**config.mk**
```make
export PLATFORM = asap7
export DESIGN_NAME = uart_rx_ctrl
export DESIGN_NICKNAME = d
export VERILOG_FILES = /design/src/rtl/uart_rx_pkg.sv /design/src/rtl/uart_rx_edge_bit_counter.sv /design/src/rtl/uart_rx_ctrl.sv
export SDC_FILE = /design/constraint.sdc
export NUM_CORES = 1
export LEC_CHECK = 0
export BUFFER_PORTS_ARGS = -buffer_cell BUFx2_ASAP7_75t_R
export CAP_MARGIN = 20
export CORE_MARGIN = 1.2
export CORE_UTILIZATION = 40
export CORNER = WC
export CTS_BUF_LIST = BUFx4_ASAP7_75t_R BUFx8_ASAP7_75t_R
export DETAILED_ROUTE_END_ITERATION = 8
export GPL_TIMING_DRIVEN = 0
export PLACE_DENSITY = 0.6
export SKIP_LAST_GASP = 1
export SLEW_MARGIN = 10
export SYNTH_ARGS = -nofsm -noshare
export SYNTH_HDL_FRONTEND = slang
export SYNTH_HIERARCHICAL = 1
export SYNTH_MINIMUM_KEEP_SIZE = 0
export SYNTH_SLANG_ARGS = --single-unit
```
**constraint.sdc**
```tcl
# times in ps, capacitances in fF
create_clock -name CLK -period 828 [get_ports CLK]
set_clock_uncertainty 15 [all_clocks]
set_input_delay 165.6 -clock CLK [delete_from_list [all_inputs] [get_ports CLK]]
set_output_delay 165.6 -clock CLK [all_outputs]
set_load 0.5 [all_outputs]
```
**src/rtl/uart_rx_pkg.sv**
```systemverilog
// Shared state encoding and constants for the UART receive controller.
package uart_rx_pkg;

    typedef enum logic [2:0] {
        IDLE   = 3'd0,
        START  = 3'd1,
        DATA   = 3'd2,
        PARITY = 3'd3,
        STOP   = 3'd4
    } rx_state_e;

    localparam int MIN_PRESCALE = 8;

    function automatic logic is_frame_state(input rx_state_e s);
        return (s != IDLE);
    endfunction

endpackage

```
**src/rtl/uart_rx_edge_bit_counter.sv**
```systemverilog
// Oversampling edge counter and frame bit counter; last_edge marks the final
// oversampling tick of the current bit.
module uart_rx_edge_bit_counter
    import uart_rx_pkg::*;
#(
    parameter int PRESCALE_WIDTH = 6,
    parameter int BIT_CNT_WIDTH  = 4
) (
    input  logic                      CLK,
    input  logic                      RST,
    input  logic                      enable,
    input  logic                      clear,
    input  logic [PRESCALE_WIDTH-1:0] ps_q,
    output logic [PRESCALE_WIDTH-1:0] edge_cnt,
    output logic [BIT_CNT_WIDTH-1:0]  bit_cnt,
    output logic                      last_edge
);

    logic [PRESCALE_WIDTH-1:0] edge_cnt_q, edge_cnt_d;
    logic [BIT_CNT_WIDTH-1:0]  bit_cnt_q, bit_cnt_d;

    assign last_edge = (edge_cnt_q == (ps_q - PRESCALE_WIDTH'(1)));

    always_comb begin
        edge_cnt_d = edge_cnt_q;
        bit_cnt_d  = bit_cnt_q;
        if (clear) begin
            edge_cnt_d = '0;
            bit_cnt_d  = '0;
        end else if (enable) begin
            if (last_edge) begin
                edge_cnt_d = '0;
                bit_cnt_d  = bit_cnt_q + BIT_CNT_WIDTH'(1);
            end else begin
                edge_cnt_d = edge_cnt_q + PRESCALE_WIDTH'(1);
            end
        end
    end

    always_ff @(posedge CLK) begin
        if (RST) begin
            edge_cnt_q <= '0;
            bit_cnt_q  <= '0;
        end else begin
            edge_cnt_q <= edge_cnt_d;
            bit_cnt_q  <= bit_cnt_d;
        end
    end

    assign edge_cnt = edge_cnt_q;
    assign bit_cnt  = bit_cnt_q;

endmodule

```
**src/rtl/uart_rx_ctrl.sv**
```systemverilog
// UART receive control FSM: frame sequencing, checker/sampler enables and
// the data_valid pulse for error-free frames.
//   state  | meaning
//   IDLE   | line idle, waiting for a falling edge on RX_IN
//   START  | start bit; strt_glitch at its last edge aborts the frame
//   DATA   | DATA_WIDTH data bits, one deserializer strobe each
//   PARITY | parity bit; par_err latched at its last edge
//   STOP   | stop bit; data_valid issued at its last edge if clean
module uart_rx_ctrl
    import uart_rx_pkg::*;
#(
    parameter int DATA_WIDTH     = 8,
    parameter int PRESCALE_WIDTH = 6,
    parameter int BIT_CNT_WIDTH  = 4
) (
    input  logic                      CLK,
    input  logic                      RST,
    input  logic                      RX_IN,
    input  logic                      PAR_EN,
    input  logic [PRESCALE_WIDTH-1:0] Prescale,
    input  logic                      sampled_bit,
    input  logic                      strt_glitch,
    input  logic                      par_err,
    input  logic                      stp_err,
    output logic [PRESCALE_WIDTH-1:0] edge_cnt,
    output logic [BIT_CNT_WIDTH-1:0]  bit_cnt,
    output logic                      dat_samp_en,
    output logic                      deser_en,
    output logic                      strt_chk_en,
    output logic                      par_chk_en,
    output logic                      stp_chk_en,
    output logic                      data_valid
);

    rx_state_e state_q, state_d;

    logic [PRESCALE_WIDTH-1:0] ps_q, ps_d;
    logic [PRESCALE_WIDTH-1:0] ps_load;
    logic [PRESCALE_WIDTH-1:0] ps_m3, ps_m4;
    logic                      par_err_q, par_err_d;

    logic dat_samp_en_q, dat_samp_en_d;
    logic deser_en_q,    deser_en_d;
    logic strt_chk_en_q, strt_chk_en_d;
    logic par_chk_en_q,  par_chk_en_d;
    logic stp_chk_en_q,  stp_chk_en_d;
    logic data_valid_q,  data_valid_d;

    logic last_edge;
    logic cnt_en;
    logic cnt_clear;

    // The majority-voted bit feeds the datapath only; start detection uses the raw line.
    logic unused_sampled_bit;
    assign unused_sampled_bit = sampled_bit;

    assign ps_load = (Prescale < PRESCALE_WIDTH'(MIN_PRESCALE))
                     ? PRESCALE_WIDTH'(MIN_PRESCALE) : Prescale;

    // Enables are registered, so decode one edge early to land on ps_q-2 (and ps_q-3).
    assign ps_m3 = ps_q - PRESCALE_WIDTH'(3);
    assign ps_m4 = ps_q - PRESCALE_WIDTH'(4);

    assign cnt_en    = (state_q != IDLE);
    assign cnt_clear = (state_q == IDLE) || (state_d == IDLE);

    uart_rx_edge_bit_counter #(
        .PRESCALE_WIDTH (PRESCALE_WIDTH),
        .BIT_CNT_WIDTH  (BIT_CNT_WIDTH)
    ) u_counter (
        .CLK       (CLK),
        .RST       (RST),
        .enable    (cnt_en),
        .clear     (cnt_clear),
        .ps_q      (ps_q),
        .edge_cnt  (edge_cnt),
        .bit_cnt   (bit_cnt),
        .last_edge (last_edge)
    );

    always_comb begin
        state_d       = state_q;
        ps_d          = ps_q;
        par_err_d     = par_err_q;
        dat_samp_en_d = 1'b0;
        deser_en_d    = 1'b0;
        strt_chk_en_d = 1'b0;
        par_chk_en_d  = 1'b0;
        stp_chk_en_d  = 1'b0;
        data_valid_d  = 1'b0;

        case (state_q)
            IDLE: begin
                if (!RX_IN) begin
                    state_d   = START;
                    ps_d      = ps_load;
                    par_err_d = 1'b0;
                end
            end
            START: begin
                strt_chk_en_d = (edge_cnt == ps_m3);
                if (last_edge) begin
                    state_d = strt_glitch ? IDLE : DATA;
                end
            end
            DATA: begin
                deser_en_d = (edge_cnt == ps_m3);
                if (last_edge && (bit_cnt == BIT_CNT_WIDTH'(DATA_WIDTH))) begin
                    state_d = PAR_EN ? PARITY : STOP;
                end
            end
            PARITY: begin
                par_chk_en_d = (edge_cnt == ps_m4) || (edge_cnt == ps_m3);
                if (last_edge) begin
                    state_d   = STOP;
                    par_err_d = par_err;
                end
            end
            STOP: begin
                stp_chk_en_d = (edge_cnt == ps_m3);
                if (last_edge) begin
                    state_d      = IDLE;
                    data_valid_d = !par_err_q && !stp_err;
                end
            end
            default: begin
                state_d = IDLE;
            end
        endcase

        dat_samp_en_d = is_frame_state(state_d);
    end

    always_ff @(posedge CLK) begin
        if (RST) begin
            state_q       <= IDLE;
            ps_q          <= PRESCALE_WIDTH'(MIN_PRESCALE);
            par_err_q     <= 1'b0;
            dat_samp_en_q <= 1'b0;
            deser_en_q    <= 1'b0;
            strt_chk_en_q <= 1'b0;
            par_chk_en_q  <= 1'b0;
            stp_chk_en_q  <= 1'b0;
            data_valid_q  <= 1'b0;
        end else begin
            state_q       <= state_d;
            ps_q          <= ps_d;
            par_err_q     <= par_err_d;
            dat_samp_en_q <= dat_samp_en_d;
            deser_en_q    <= deser_en_d;
            strt_chk_en_q <= strt_chk_en_d;
            par_chk_en_q  <= par_chk_en_d;
            stp_chk_en_q  <= stp_chk_en_d;
            data_valid_q  <= data_valid_d;
        end
    end

    assign dat_samp_en = dat_samp_en_q;
    assign deser_en    = deser_en_q;
    assign strt_chk_en = strt_chk_en_q;
    assign par_chk_en  = par_chk_en_q;
    assign stp_chk_en  = stp_chk_en_q;
    assign data_valid  = data_valid_q;

endmodule
```
==> impl_results.rst, run 1 <==
.. list-table::
   :header-rows: 1

   * - Metric
     - Value
   * - CP max stage cell
     - DFFHQNx1
   * - Number of vias per cell after detailed routing
     - 6.19
   * - Chip width
     - around 10 um
   * - Number of top-level pins
     - 30
   * - Chip Height
     - 10.4 um
   * - Routed length per instance
     - ~1.5 um
   * - Number of pins with negative max-slew slack in the final report
     - 0
   * - Simple-gate share of the synthesized area
     - 0.297
   * - Post-layout net count
     - 254
   * - Net count after synthesis
     - ~220
   * - Vias in the first global route
     - 1692
   * - Detailed-route wire length
     - roughly 450 um
   * - Final Critical Period
     - between 700 and 800 ps
   * - # resized after CTS
     - 0
   * - Iter 0 DRT Violations
     - 43
   * - RSZ-0062 raised after global routing
     - no
   * - Run status
     - finished clean
   * - Cell depth of the worst min-delay path
     - 2
   * - Overall overflow remaining after global route
     - 0
   * - Sum of negative setup slack
     - 0 ps
   * - Fraction of the cycle the final worst path needs
     - 0.889
   * - Synth area leaders
     - DFFHQNx1 (30%), OR3x1 (5.8%), INVx1 (5.3%)
   * - Flop-to-flop setup slack
     - roughly 92 ps
   * - Slowest cell delay on critical path
     - 115 ps
   * - Clock Tree Buf Depth
     - 2
   * - Slew of the pin with the lowest slew margin
     - approximately 110 ps
   * - Detailed-routed wire length on M4
     - roughly 33 um
   * - Length of the first detailed-routing pass in iterations
     - 2
   * - Adder-cell area share of the yosys netlist
     - 0
   * - Worst-case reg-to-reg path depth
     - 15
   * - Worst hold path startpoint
     - u_counter/bit_cnt[3]
   * - Total inserted antenna cells
     - 0
   * - Type of element capturing the critical path
     - register
   * - Headroom to the max-slew limit
     - 0.658
   * - Sinks on the clock net
     - 26
   * - Via count
     - ~1800
   * - Starting density of the core
     - 0.427
   * - Routed M3 length
     - 210 um
   * - Worst hold endpoint
     - u_counter/bit_cnt[3]
   * - Core outline area
     - 59.6 sq um
   * - Area of the die
     - 108 sq um
   * - Yosys top cell by area
     - DFFHQNx1
   * - TritonCTS buffer count
     - 3
   * - Lkg Pwr
     - 396 nW
   * - TritonCTS clock tree
     - built
   * - Root buf cell
     - BUFx4
   * - Share of Yosys cell area claimed by the top area cell type
     - 0.298
   * - Share of layout cells above drive strength 1
     - 0.418
   * - Number of placement rows
     - 28
   * - Max Cap Viol
     - 0
   * - Data required, critical path
     - just under 900 ps
   * - Post-route antenna net violation count
     - 0
   * - HPWL Detailed
     - around 360 um
   * - Startpoint of the worst-slack reg-to-reg timing path
     - ps_q[0]
   * - Synthesis-stage register bit count
     - 26
   * - Upper clock frequency limit
     - about 1400 MHz
   * - Compound-Gate Fraction of Synth Area
     - 0.193
   * - Filler Cell Count
     - about 340
   * - Max H-tree Level
     - 1
   * - Max Fanout on Critical Path
     - 10
   * - Worst Setup Path Type
     - register to register
   * - Worst flop-to-flop path endpoint
     - u_counter/edge_cnt[2]
   * - Gate Count Post-Synth
     - about 210
   * - Hold bufs inserted after CTS
     - 0
   * - Overall track demand over capacity in global routing
     - 0.0521
   * - Distinct cell type count of the synthesized netlist
     - 38
   * - Cell Area, Synth
     - around 25 sq um
   * - Total power per unit cell area
     - 2010 nW/um^2
   * - Area of the multi-input gates
     - between 15 and 20 sq um
   * - M2 Wirelength
     - 195 um
   * - Maximum vdd drop
     - approximately 560 uV
   * - Global-route wire length before repair
     - around 750 um
   * - Setup Viol. Count Final
     - 0
   * - Residual DRC
     - 0
   * - Count of buffers from port buffering
     - 28
   * - Critical-path cell list
     - INVx2 -> BUFx6f -> OR4x2 -> OR4x1 -> OA21x2 -> AO21x1 -> INVx1 -> BUFx3 -> AND3x1 -> OA21x2 -> OR3x1 -> NOR2x1 -> BUFx2 -> AO32x1 -> BUFx2
   * - Xor/xnor cell area share of the yosys netlist
     - 0.104
   * - Post-synthesis average cell area
     - between 0.1 and 0.15 sq um
   * - Final Total Pwr
     - approximately 60 uW
   * - Startpoint class of the critical path
     - register
   * - GP Congestion
     - ~0.54
   * - Signal arrival time at the worst endpoint
     - between 800 and 900 ps
   * - Register area
     - 7.58 sq um
   * - Type of the worst min-delay path
     - register to register
   * - Sequential area share after synthesis
     - 0.298
   * - Combinational family with the most area after synthesis
     - simple AND/OR/NAND/NOR gates
   * - Maximum number of pins on one net before global-route repair
     - 15
   * - Skew-Pair Late Insertion Delay
     - slightly below 80 ps
   * - Hold Vio Cnt, Final
     - 0
   * - Yosys warning total
     - 33
   * - Post-CTS setup-driven buffer insertion count
     - 0
   * - Area growth from synthesis to layout
     - 16.3%
   * - Clock-pin slew on the worst setup and hold paths
     - around 43 ps
cell usage after synthesis, drive strengths merged:
| library cell | n |
|---|---|
| XOR2 | 4 |
| AND3 | 16 |
| OR5 | 2 |
| AND2 | 6 |
| NOR3 | 3 |
| AO211 | 1 |
| OA21 | 9 |
| INV | 33 |
| OAI22 | 1 |
| AO32 | 3 |
| AO22 | 1 |
| BUF | 14 |
| DFFHQN | 26 |
| OR4 | 5 |
| AO31 | 2 |
| AO21 | 5 |
| OAI21 | 5 |
| XNOR2 | 12 |
| AOI21 | 2 |
| OR2 | 5 |
| OR3 | 17 |
| NOR2 | 7 |
| NAND2 | 9 |
| AOI211 | 2 |
| AND4 | 6 |
| NAND3 | 2 |
| OA211 | 9 |
cell type report:
class / instances / share of cell area
plain buffers: 14 / 0.0429
repair buffers: 28 / 0.0690
flip-flops and latches: 26 / 0.256
multi-input cells: 134 / 0.511
clock buffers: 4 / 0.0163
well taps: 56 / 0.0552
inverters: 33 / 0.0498
metrics by stage:
step	cell area (sq um)	hold WS (ps)	setup slack (ps)	utilization	cells
2_1_floorplan	25.4	86.5	145	-	207
3_3_place_gp	29.1	91.7	93.7	0.488	291
3_5_place_dp	29.1	92.5	97.6	0.488	291
4_1_cts	29.6	92.6	94.4	0.496	295
5_1_grt	29.6	97.3	61.2	0.496	295
6_report	29.6	92.2	92.0	0.496	295
metal layers:
| metal | GRT usage | vias to the layer above | share of wire |
|---|---|---|---|
| M3 | 0.0983 | 79 | 0.47 |
| M5 | 0.0153 | 0 | 0.024 |
| M2 | 0.122 | 980 | 0.43 |
| M6 | 0 | 0 | 0 |
| M1 | - | 758 | - |
| M7 | 0 | - | 0 |
| M4 | 0.0174 | 10 | 0.073 |
worst max path at each step:
stage                     startpoint                     to  slack (ps)  depth (start not counted)
after global routing         ps_q[0]  u_counter/edge_cnt[2]          61                         15
final                        ps_q[0]  u_counter/edge_cnt[2]          92                         15
after detailed placement     ps_q[0]  u_counter/edge_cnt[2]          98                         15
after floorplan              ps_q[2]  u_counter/edge_cnt[2]         145                         14
after global placement       ps_q[0]  u_counter/edge_cnt[2]          94                         15
after CTS                    ps_q[0]  u_counter/edge_cnt[2]          94                         15
worst max-delay path: cells and delay by family (launching register included):
| kind | cells | cell delay, ps |
|---|---|---|
| compound gates | 4 | 165 |
| buf+inv | 6 | 206 |
| flops | 1 | 115 |
| simple gates | 5 | 234 |
registers in the layout (all words and copies together) (netlist names):
name and cells:
state_q 3, strt_chk_en 1, dat_samp_en 1, u_counter/bit_cnt 4
u_counter/edge_cnt 6, par_chk_en 1, par_err_q 1, ps_q 6
data_valid 1, deser_en 1, stp_chk_en 1
power by group:
| part | switching [mW] | total, mW | internal [mW] |
|---|---|---|---|
| clock network | 0.00888 | 0.0172 | 0.00832 |
| logic | 0.00573 | 0.0117 | 0.00570 |
| registers | 0.000661 | 0.0306 | 0.0299 |
| total | 0.0153 | 0.0596 | 0.0439 |
logic make-up after synthesis:
| family | after synthesis |
|---|---|
| and+or+nand+nor | 78 |
| buffers and inverters | 47 |
| AOI/OAI and AO/OA | 40 |
| DFF | 26 |
| xor gates and xnor gates | 16 |
cell usage in the layout (no fill, tap or decap), drive strengths merged, types with 3 or more instances in the layout:
cell type / netlist / layout
XOR2: 4 / 4
NAND2: 9 / 9
AO21: 5 / 5
OA211: 9 / 9
XNOR2: 12 / 12
AND3: 16 / 16
OA21: 9 / 9
NOR2: 7 / 7
NOR3: 3 / 3
OR2: 5 / 5
BUF: 14 / 46
DFFHQN: 26 / 26
AND2: 6 / 6
OAI21: 5 / 5
OR4: 5 / 5
OR3: 17 / 17
AO32: 3 / 3
AND4: 6 / 6
INV: 33 / 33
(Power assumes the default switching activity.)
==> run 2: changes to the inputs <==
--- a/config.mk
+++ b/config.mk
@@ -7,6 +7,7 @@
 export LEC_CHECK = 0
 export BUFFER_PORTS_ARGS = -buffer_cell BUFx2_ASAP7_75t_R
 export CAP_MARGIN = 20
+export CORE_ASPECT_RATIO = 1.2
 export CORE_MARGIN = 1.2
 export CORE_UTILIZATION = 40
 export CORNER = WC
==> run 2 against run 1 <==
Worst setup slack improved by 6.1 ps. Sequential share of layout area down 0.063 points. Final area up 0.25%. Critical path type unchanged. Sequential cell count is the same. Combinational power is essentially flat. Clock-buffer cell count fell by 1.
==> impl_results.rst, run 2 (synthesized netlist as in run 1, its figures left out) <==
.. list-table::
   :header-rows: 1

   * - Metric
     - Value
   * - Worst Setup Path Type
     - register to register
   * - CP max stage cell
     - DFFHQNx1
   * - Type of the worst min-delay path
     - register to register
   * - Max H-tree Level
     - 1 (unchanged)
   * - Chip Height
     - 11.1 um (+7.3%)
   * - TritonCTS buffer count
     - 3 (unchanged)
   * - Maximum vdd drop
     - 590 uV (+5.8%)
   * - Buffers and inverters on the worst path
     - 6 (unchanged)
   * - Final core utilization
     - 0.490 (-0.00668)
   * - Startpoint class of the critical path
     - register
   * - Leading cell type in the layout, fill and taps excluded
     - BUFx2
   * - Critical-path cell list
     - INVx2 -> BUFx6f -> OR4x2 -> OR4x1 -> OA21x2 -> AO21x1 -> INVx1 -> BUFx3 -> AND3x1 -> OA21x2 -> OR3x1 -> NOR2x1 -> BUFx2 -> AO32x1 -> BUFx2
   * - Lkg Pwr
     - 394 nW (-0.57%)
   * - Number of pins with negative max-slew slack in the final report
     - 0 (unchanged)
   * - # resized after CTS
     - 0 (unchanged)
   * - Global-route wire length before repair
     - 748 um (-0.53%)
   * - Worst-case reg-to-reg path depth
     - 15 (unchanged)
   * - Number of placement rows
     - 31 (+11%)
   * - Slew of the pin with the lowest slew margin
     - 108 ps (-1.85 ps)
   * - Via count
     - 1768 (-3.2%)
   * - Flop-to-flop setup slack
     - 98 ps (+6 ps)
   * - Root buf cell
     - BUFx4
   * - Detailed-route wire length
     - 454 um (+0.89%)
   * - Residual DRC
     - 0 (unchanged)
   * - Post-layout worst setup margin
     - 98.1 ps (+6.05 ps)
   * - Signal arrival time at the worst endpoint
     - 797 ps (-5 ps)
   * - Area growth from synthesis to layout
     - 16.6%
   * - Starting density of the core
     - 0.420 (-0.00678)
   * - Count of buffers from port buffering
     - 28 (unchanged)
   * - Chip width
     - 9.68 um (-6.7%)
   * - Clock Tree Buf Depth
     - 2 (unchanged)
   * - Area of the die
     - 108 sq um (+0.14%)
   * - Skew-Pair Late Insertion Delay
     - 80 ps (about the same)
   * - Max Fanout on Critical Path
     - 10 (unchanged)
   * - Clock-pin slew on the worst setup and hold paths
     - 45 ps (+2 ps)
   * - RSZ-0062 raised after global routing
     - no
   * - Final Critical Period
     - 730 ps (-6.05 ps)
   * - Crit-path leading delay family
     - simple AND/OR/NAND/NOR gates
   * - Vias in the first global route
     - 1697 (+0.30%)
   * - Run status
     - finished clean
   * - Headroom to the max-slew limit
     - 0.664 (+0.00578)
   * - Maximum number of pins on one net before global-route repair
     - 16 (+1)
   * - Setup Viol. Count Final
     - 0 (unchanged)
   * - Sum of negative setup slack
     - 0 ps (unchanged)
   * - Post-CTS setup-driven buffer insertion count
     - 0 (unchanged)
   * - Length of the first detailed-routing pass in iterations
     - 3 (+1)
   * - Post-place setup slack
     - 99.5 ps (+1.93 ps)
   * - Max Cap Viol
     - 0 (unchanged)
   * - Number of vias per cell after detailed routing
     - 5.87 (-5.2%)
   * - Routed length per instance
     - 1.51 um (-1.1%)
   * - Overall overflow remaining after global route
     - 0 (unchanged)
   * - Type of element capturing the critical path
     - register
   * - Iter 0 DRT Violations
     - 25 (-42%)
   * - Share of layout cells above drive strength 1
     - 0.418 (unchanged)
   * - Data required, critical path
     - 895 ps (about the same)
   * - Fraction of the cycle the final worst path needs
     - 0.882 (-0.00731)
   * - TritonCTS clock tree
     - built
   * - HPWL Detailed
     - 364 um (+0.97%)
   * - Hold Vio Cnt, Final
     - 0 (unchanged)
   * - Cell depth of the worst min-delay path
     - 2 (unchanged)
   * - Slowest cell delay on critical path
     - 113 ps (-2 ps)
   * - Hold bufs inserted after CTS
     - 0 (unchanged)
   * - Post-route antenna net violation count
     - 0 (unchanged)
   * - Post-layout net count
     - 254 (unchanged)
   * - Upper clock frequency limit
     - 1370 MHz (+0.83%)
   * - Total power per unit cell area
     - 1930 nW/um^2 (-4.2%)
   * - Sinks on the clock net
     - 26 (unchanged)
   * - GP Congestion
     - 0.512 (-5.2%)
   * - Number of stages on the worst setup path
     - 15 (unchanged)
   * - Number of top-level pins
     - 30 (unchanged)
   * - Overall track demand over capacity in global routing
     - 0.0539 (+0.00179)
   * - Most frequent cells in the layout
     - BUFx2 (35), INVx1 (31), DFFHQNx1 (26), OR3x1 (17), AND3x1 (14)
   * - Total inserted antenna cells
     - 0 (unchanged)
   * - Core outline area
     - 60.6 sq um (+1.6%)
run 2: metal layers:
layer | up-vias | GRT usage | wire, um
M1 | 759 | - | -
M2 | 943 | 0.125 | 197
M3 | 56 | 0.105 | 215
M4 | 10 | 0.0188 | 31
M5 | 0 | 0.0124 | 9
M6 | 0 | 0 | 0
M7 | - | 0 | 0
run 2: cell type report:
cell class	count	area, sq um
inverter	33	1.47
clock buffer	3	0.306
clock inverter	1	0.0729
buffer	14	1.27
timing repair buffer	28	2.04
tap	62	1.81
multi-input combinational	134	15.1
fill	355	30.9
sequential	26	7.58
run 2: worst paths after layout:
check                          end                  from
max          u_counter/edge_cnt[2]               ps_q[0]
min           u_counter/bit_cnt[3]  u_counter/bit_cnt[3]
max reg2reg  u_counter/edge_cnt[2]               ps_q[0]
min reg2reg   u_counter/bit_cnt[3]  u_counter/bit_cnt[3]
run 2: worst reg2reg max path, delay by kind of cell, from the launching register on:
family | cells | stage delay [ps]
DFF | 1 | 113
and+or+nand+nor | 5 | 235
buffers and inverters | 6 | 204
AOI/OAI and AO/OA | 4 | 167
run 2: report_power, final:
part	total (mW)	internal, mW	switching [mW]
Combinational	0.0117	0.00569	0.00568
Clock	0.0149	0.00557	0.00930
Sequential	0.0306	0.0299	0.000656
run 2: stage by stage:
stage	hold WS [ps]	instance area, sq um	power (mW)	cells
floorplan	86.5	25.4	0.0415	207
global placement	92.1	29.3	0.0436	297
detailed placement	94.1	29.3	0.0436	297
CTS	94.3	29.7	0.0577	301
global route	98.3	29.7	0.0591	301
finish	94.5	29.7	0.0572	301
==> run 3: changes to the inputs <==
--- a/config.mk
+++ b/config.mk
@@ -9,12 +9,13 @@
 export CAP_MARGIN = 20
 export CORE_ASPECT_RATIO = 1.2
 export CORE_MARGIN = 1.2
-export CORE_UTILIZATION = 40
+export CORE_UTILIZATION = 45
 export CORNER = WC
 export CTS_BUF_LIST = BUFx4_ASAP7_75t_R BUFx8_ASAP7_75t_R
 export DETAILED_ROUTE_END_ITERATION = 8
 export GPL_TIMING_DRIVEN = 0
-export PLACE_DENSITY = 0.6
+export PLACE_DENSITY = 0.66
+export RECOVER_POWER = 100
 export SKIP_LAST_GASP = 1
 export SLEW_MARGIN = 10
 export SYNTH_ARGS = -nofsm -noshare
==> run 3 against run 2 <==
First-iteration DRC count down 12%. Combinational power about the same. Highest routed layer unchanged. Routed wire length is 3.5% lower.
==> impl_results.rst, run 3 (synthesized netlist as in run 1, its figures left out) <==
.. list-table::
   :header-rows: 1

   * - Metric
     - Value
   * - Logic gate share of total power
     - 0.205 (about the same)
   * - Worst-case reg-to-reg path depth
     - 15 (unchanged)
   * - Share of layout cells above drive strength 1
     - 0.418 (unchanged)
   * - Skew-Pair Late Insertion Delay
     - 79 ps (about the same)
   * - Number of vias per cell after detailed routing
     - 6.00 (+2.2%)
   * - Worst hold endpoint
     - u_counter/bit_cnt[3]
   * - Worst flop-to-flop path endpoint
     - u_counter/edge_cnt[2]
   * - CP max stage cell
     - DFFHQNx1
   * - Max H-tree Level
     - 1 (unchanged)
   * - Detailed-route wire length
     - 438 um (-3.5%)
   * - Filler-free cell count of the finished design
     - 297 (-1.3%)
   * - Fraction of the cycle the final worst path needs
     - 0.894 (+0.0128)
   * - Signal arrival time at the worst endpoint
     - 806 ps (+9 ps)
   * - Chip width
     - 9.26 um (-4.3%)
   * - Number of pins with negative max-slew slack in the final report
     - 0 (unchanged)
   * - Psw
     - 15.4 uW (-1.8%)
   * - # resized after CTS
     - 0 (unchanged)
   * - Overall track demand over capacity in global routing
     - 0.0558 (+0.00194)
   * - Final Critical Period
     - 741 ps (+10.6 ps)
   * - Type of element capturing the critical path
     - register
   * - Area growth from synthesis to layout
     - 16.0%
   * - Cell depth of the worst min-delay path
     - 2 (unchanged)
   * - Post-route antenna net violation count
     - 0 (unchanged)
   * - Final core utilization
     - 0.554 (+0.0640)
   * - Run status
     - finished clean
   * - Clock Tree Buf Depth
     - 2 (unchanged)
   * - Critical-path cell list
     - INVx2 -> BUFx6f -> OR4x2 -> OR4x1 -> OA21x2 -> AO21x1 -> INVx1 -> BUFx2 -> AND3x1 -> OA21x2 -> OR3x1 -> NOR2x1 -> BUFx2 -> AO32x1 -> BUFx2
   * - Hold bufs inserted after CTS
     - 0 (unchanged)
   * - Share of power burned in registers
     - 0.538 (+0.003)
   * - Crit-path leading delay family
     - simple AND/OR/NAND/NOR gates
   * - Buffers and inverters on the worst path
     - 6 (unchanged)
   * - Filler Cell Count
     - 309 (-13%)
   * - Maximum vdd drop
     - 603 uV (+2.2%)
   * - Lkg Pwr
     - 391 nW (-0.76%)
   * - Number of placement rows
     - 29 (-6.5%)
   * - Number of instances in the placed design
     - 293 (-1.3%)
   * - TritonCTS clock tree
     - built
   * - Register area
     - 7.58 sq um (unchanged)
   * - Setup Viol. Count Final
     - 0 (unchanged)
   * - Startpoint class of the critical path
     - register
   * - Data required, critical path
     - 894 ps (about the same)
   * - Slew of the pin with the lowest slew margin
     - 104 ps (-3.81 ps)
   * - Final Total Pwr
     - 56.9 uW (-0.49%)
   * - Max Fanout on Critical Path
     - 10 (unchanged)
   * - M2 Wirelength
     - 189 um (-4.1%)
   * - Flop-to-flop setup slack
     - 87 ps (-11 ps)
   * - Post-layout worst setup margin
     - 87.4 ps (-10.6 ps)
   * - Startpoint of the worst-slack reg-to-reg timing path
     - ps_q[0]
   * - Number of top-level pins
     - 30 (unchanged)
   * - Global-route wire length before repair
     - 718 um (-4.0%)
   * - Area of the multi-input gates
     - 15.1 sq um (unchanged)
   * - Most frequent cells in the layout
     - BUFx2 (38), INVx1 (31), DFFHQNx1 (26), OR3x1 (17), AND3x1 (14)
   * - Max Cap Viol
     - 0 (unchanged)
   * - Starting density of the core
     - 0.477 (+0.0575)
   * - Vias in the first global route
     - 1605 (-5.4%)
   * - Worst Setup Path Type
     - register to register
   * - Root buf cell
     - BUFx4
   * - Switch share
     - 0.270 (-0.00349)
   * - Post-CTS setup-driven buffer insertion count
     - 0 (unchanged)
   * - Detailed-routed wire length on M4
     - 30 um (-3.2%)
   * - Via count
     - 1783 (+0.85%)
   * - Total power per unit cell area
     - 1930 nW/um^2 (about the same)
   * - Routed length per instance
     - 1.47 um (-2.2%)
   * - Headroom to the max-slew limit
     - 0.676 (+0.0119)
   * - Core outline area
     - 53.3 sq um (-12%)
   * - Type of the worst min-delay path
     - register to register
   * - TritonCTS buffer count
     - 3 (unchanged)
   * - Overall overflow remaining after global route
     - 0 (unchanged)
   * - Worst hold path startpoint
     - u_counter/bit_cnt[3]
   * - Chip Height
     - 10.6 um (-4.5%)
   * - Maximum number of pins on one net before global-route repair
     - 16 (unchanged)
   * - Area of the die
     - 98.5 sq um (-8.6%)
   * - RSZ-0062 raised after global routing
     - no
   * - Sinks on the clock net
     - 26 (unchanged)
   * - Cell internal power dissipation
     - 41.2 uW (about the same)
   * - Clk pwr share
     - 0.256 (-0.004)
   * - Routed M3 length
     - 210 um (-2.3%)
   * - Total inserted antenna cells
     - 0 (unchanged)
   * - Clock-pin slew on the worst setup and hold paths
     - 44 ps (about the same)
   * - GP Congestion
     - 0.550 (+7.4%)
   * - Length of the first detailed-routing pass in iterations
     - 2 (-1)
   * - Count of buffers from port buffering
     - 28 (unchanged)
   * - Leading cell type in the layout, fill and taps excluded
     - BUFx2
   * - Residual DRC
     - 0 (unchanged)
   * - HPWL Detailed
     - 356 um (-2.1%)
   * - Upper clock frequency limit
     - 1350 MHz (-1.4%)
   * - Worst path most repeated cell
     - BUFx2
   * - Post-layout net count
     - 254 (unchanged)
   * - Iter 0 DRT Violations
     - 22 (-12%)
   * - Post-place setup slack
     - 101 ps (+1.24 ps)
   * - Slowest cell delay on critical path
     - 113 ps (about the same)
   * - Hold Vio Cnt, Final
     - 0 (unchanged)
   * - Sum of negative setup slack
     - 0 ps (unchanged)
==> run 3: per-stage QoR <==
step / cell area, sq um / hold WS, ps
2_1_floorplan: 25.4 / 86.5
3_3_place_gp: 29.2 / 91.3
3_5_place_dp: 29.2 / 92.5
4_1_cts: 29.5 / 93.0
5_1_grt: 29.5 / 97.8
6_report: 29.5 / 92.9
==> run 3: worst max-delay path by stage <==
| stage | cells past startpoint | to | start | slack [ps] |
|---|---|---|---|---|
| after global routing | 14 | u_counter/edge_cnt[2] | ps_q[2] | 57 |
| after detailed placement | 15 | u_counter/edge_cnt[2] | ps_q[0] | 101 |
| after global placement | 15 | u_counter/edge_cnt[2] | ps_q[0] | 94 |
| final | 15 | u_counter/edge_cnt[2] | ps_q[0] | 87 |
| after floorplan | 14 | u_counter/edge_cnt[2] | ps_q[2] | 145 |
| after CTS | 15 | u_counter/edge_cnt[2] | ps_q[0] | 96 |
==> run 3: final cells by class <==
type,count,area share
buffer,14,0.0415
clock buffer,3,0.0104
clock inverter,1,0.00247
inverter,33,0.0499
multi-input combinational,134,0.512
sequential,26,0.257
tap,58,0.0573
timing repair buffer,28,0.0692
==> run 3: tightest hold or removal path: cells and delay by family (launching register included) <==
family	cells	cell delay, ps
AND/OR/NAND/NOR	1	29
AO/OA/AOI/OAI	1	15
flip-flops	1	91
==> run 3: routing by layer <==
layer | vias to the layer above | share of wire | GRT usage
M2 | 943 | 0.43 | 0.126
M7 | - | 0 | 0
M3 | 77 | 0.48 | 0.113
M5 | 0 | 0.018 | 0.0138
M4 | 6 | 0.068 | 0.0175
M6 | 0 | 0 | 0
M1 | 757 | - | -
==> run 3: power by group through the flow <==
stage | Sequential (mW) | Combinational [mW] | Clock [mW]
finish | 0.0306 | 0.0117 | 0.0146
global route | 0.0307 | 0.0124 | 0.0157
CTS | 0.0306 | 0.0118 | 0.0150
detailed placement | 0.0319 | 0.0117 | 0
global placement | 0.0319 | 0.0117 | 0
floorplan | 0.0318 | 0.00963 | 0
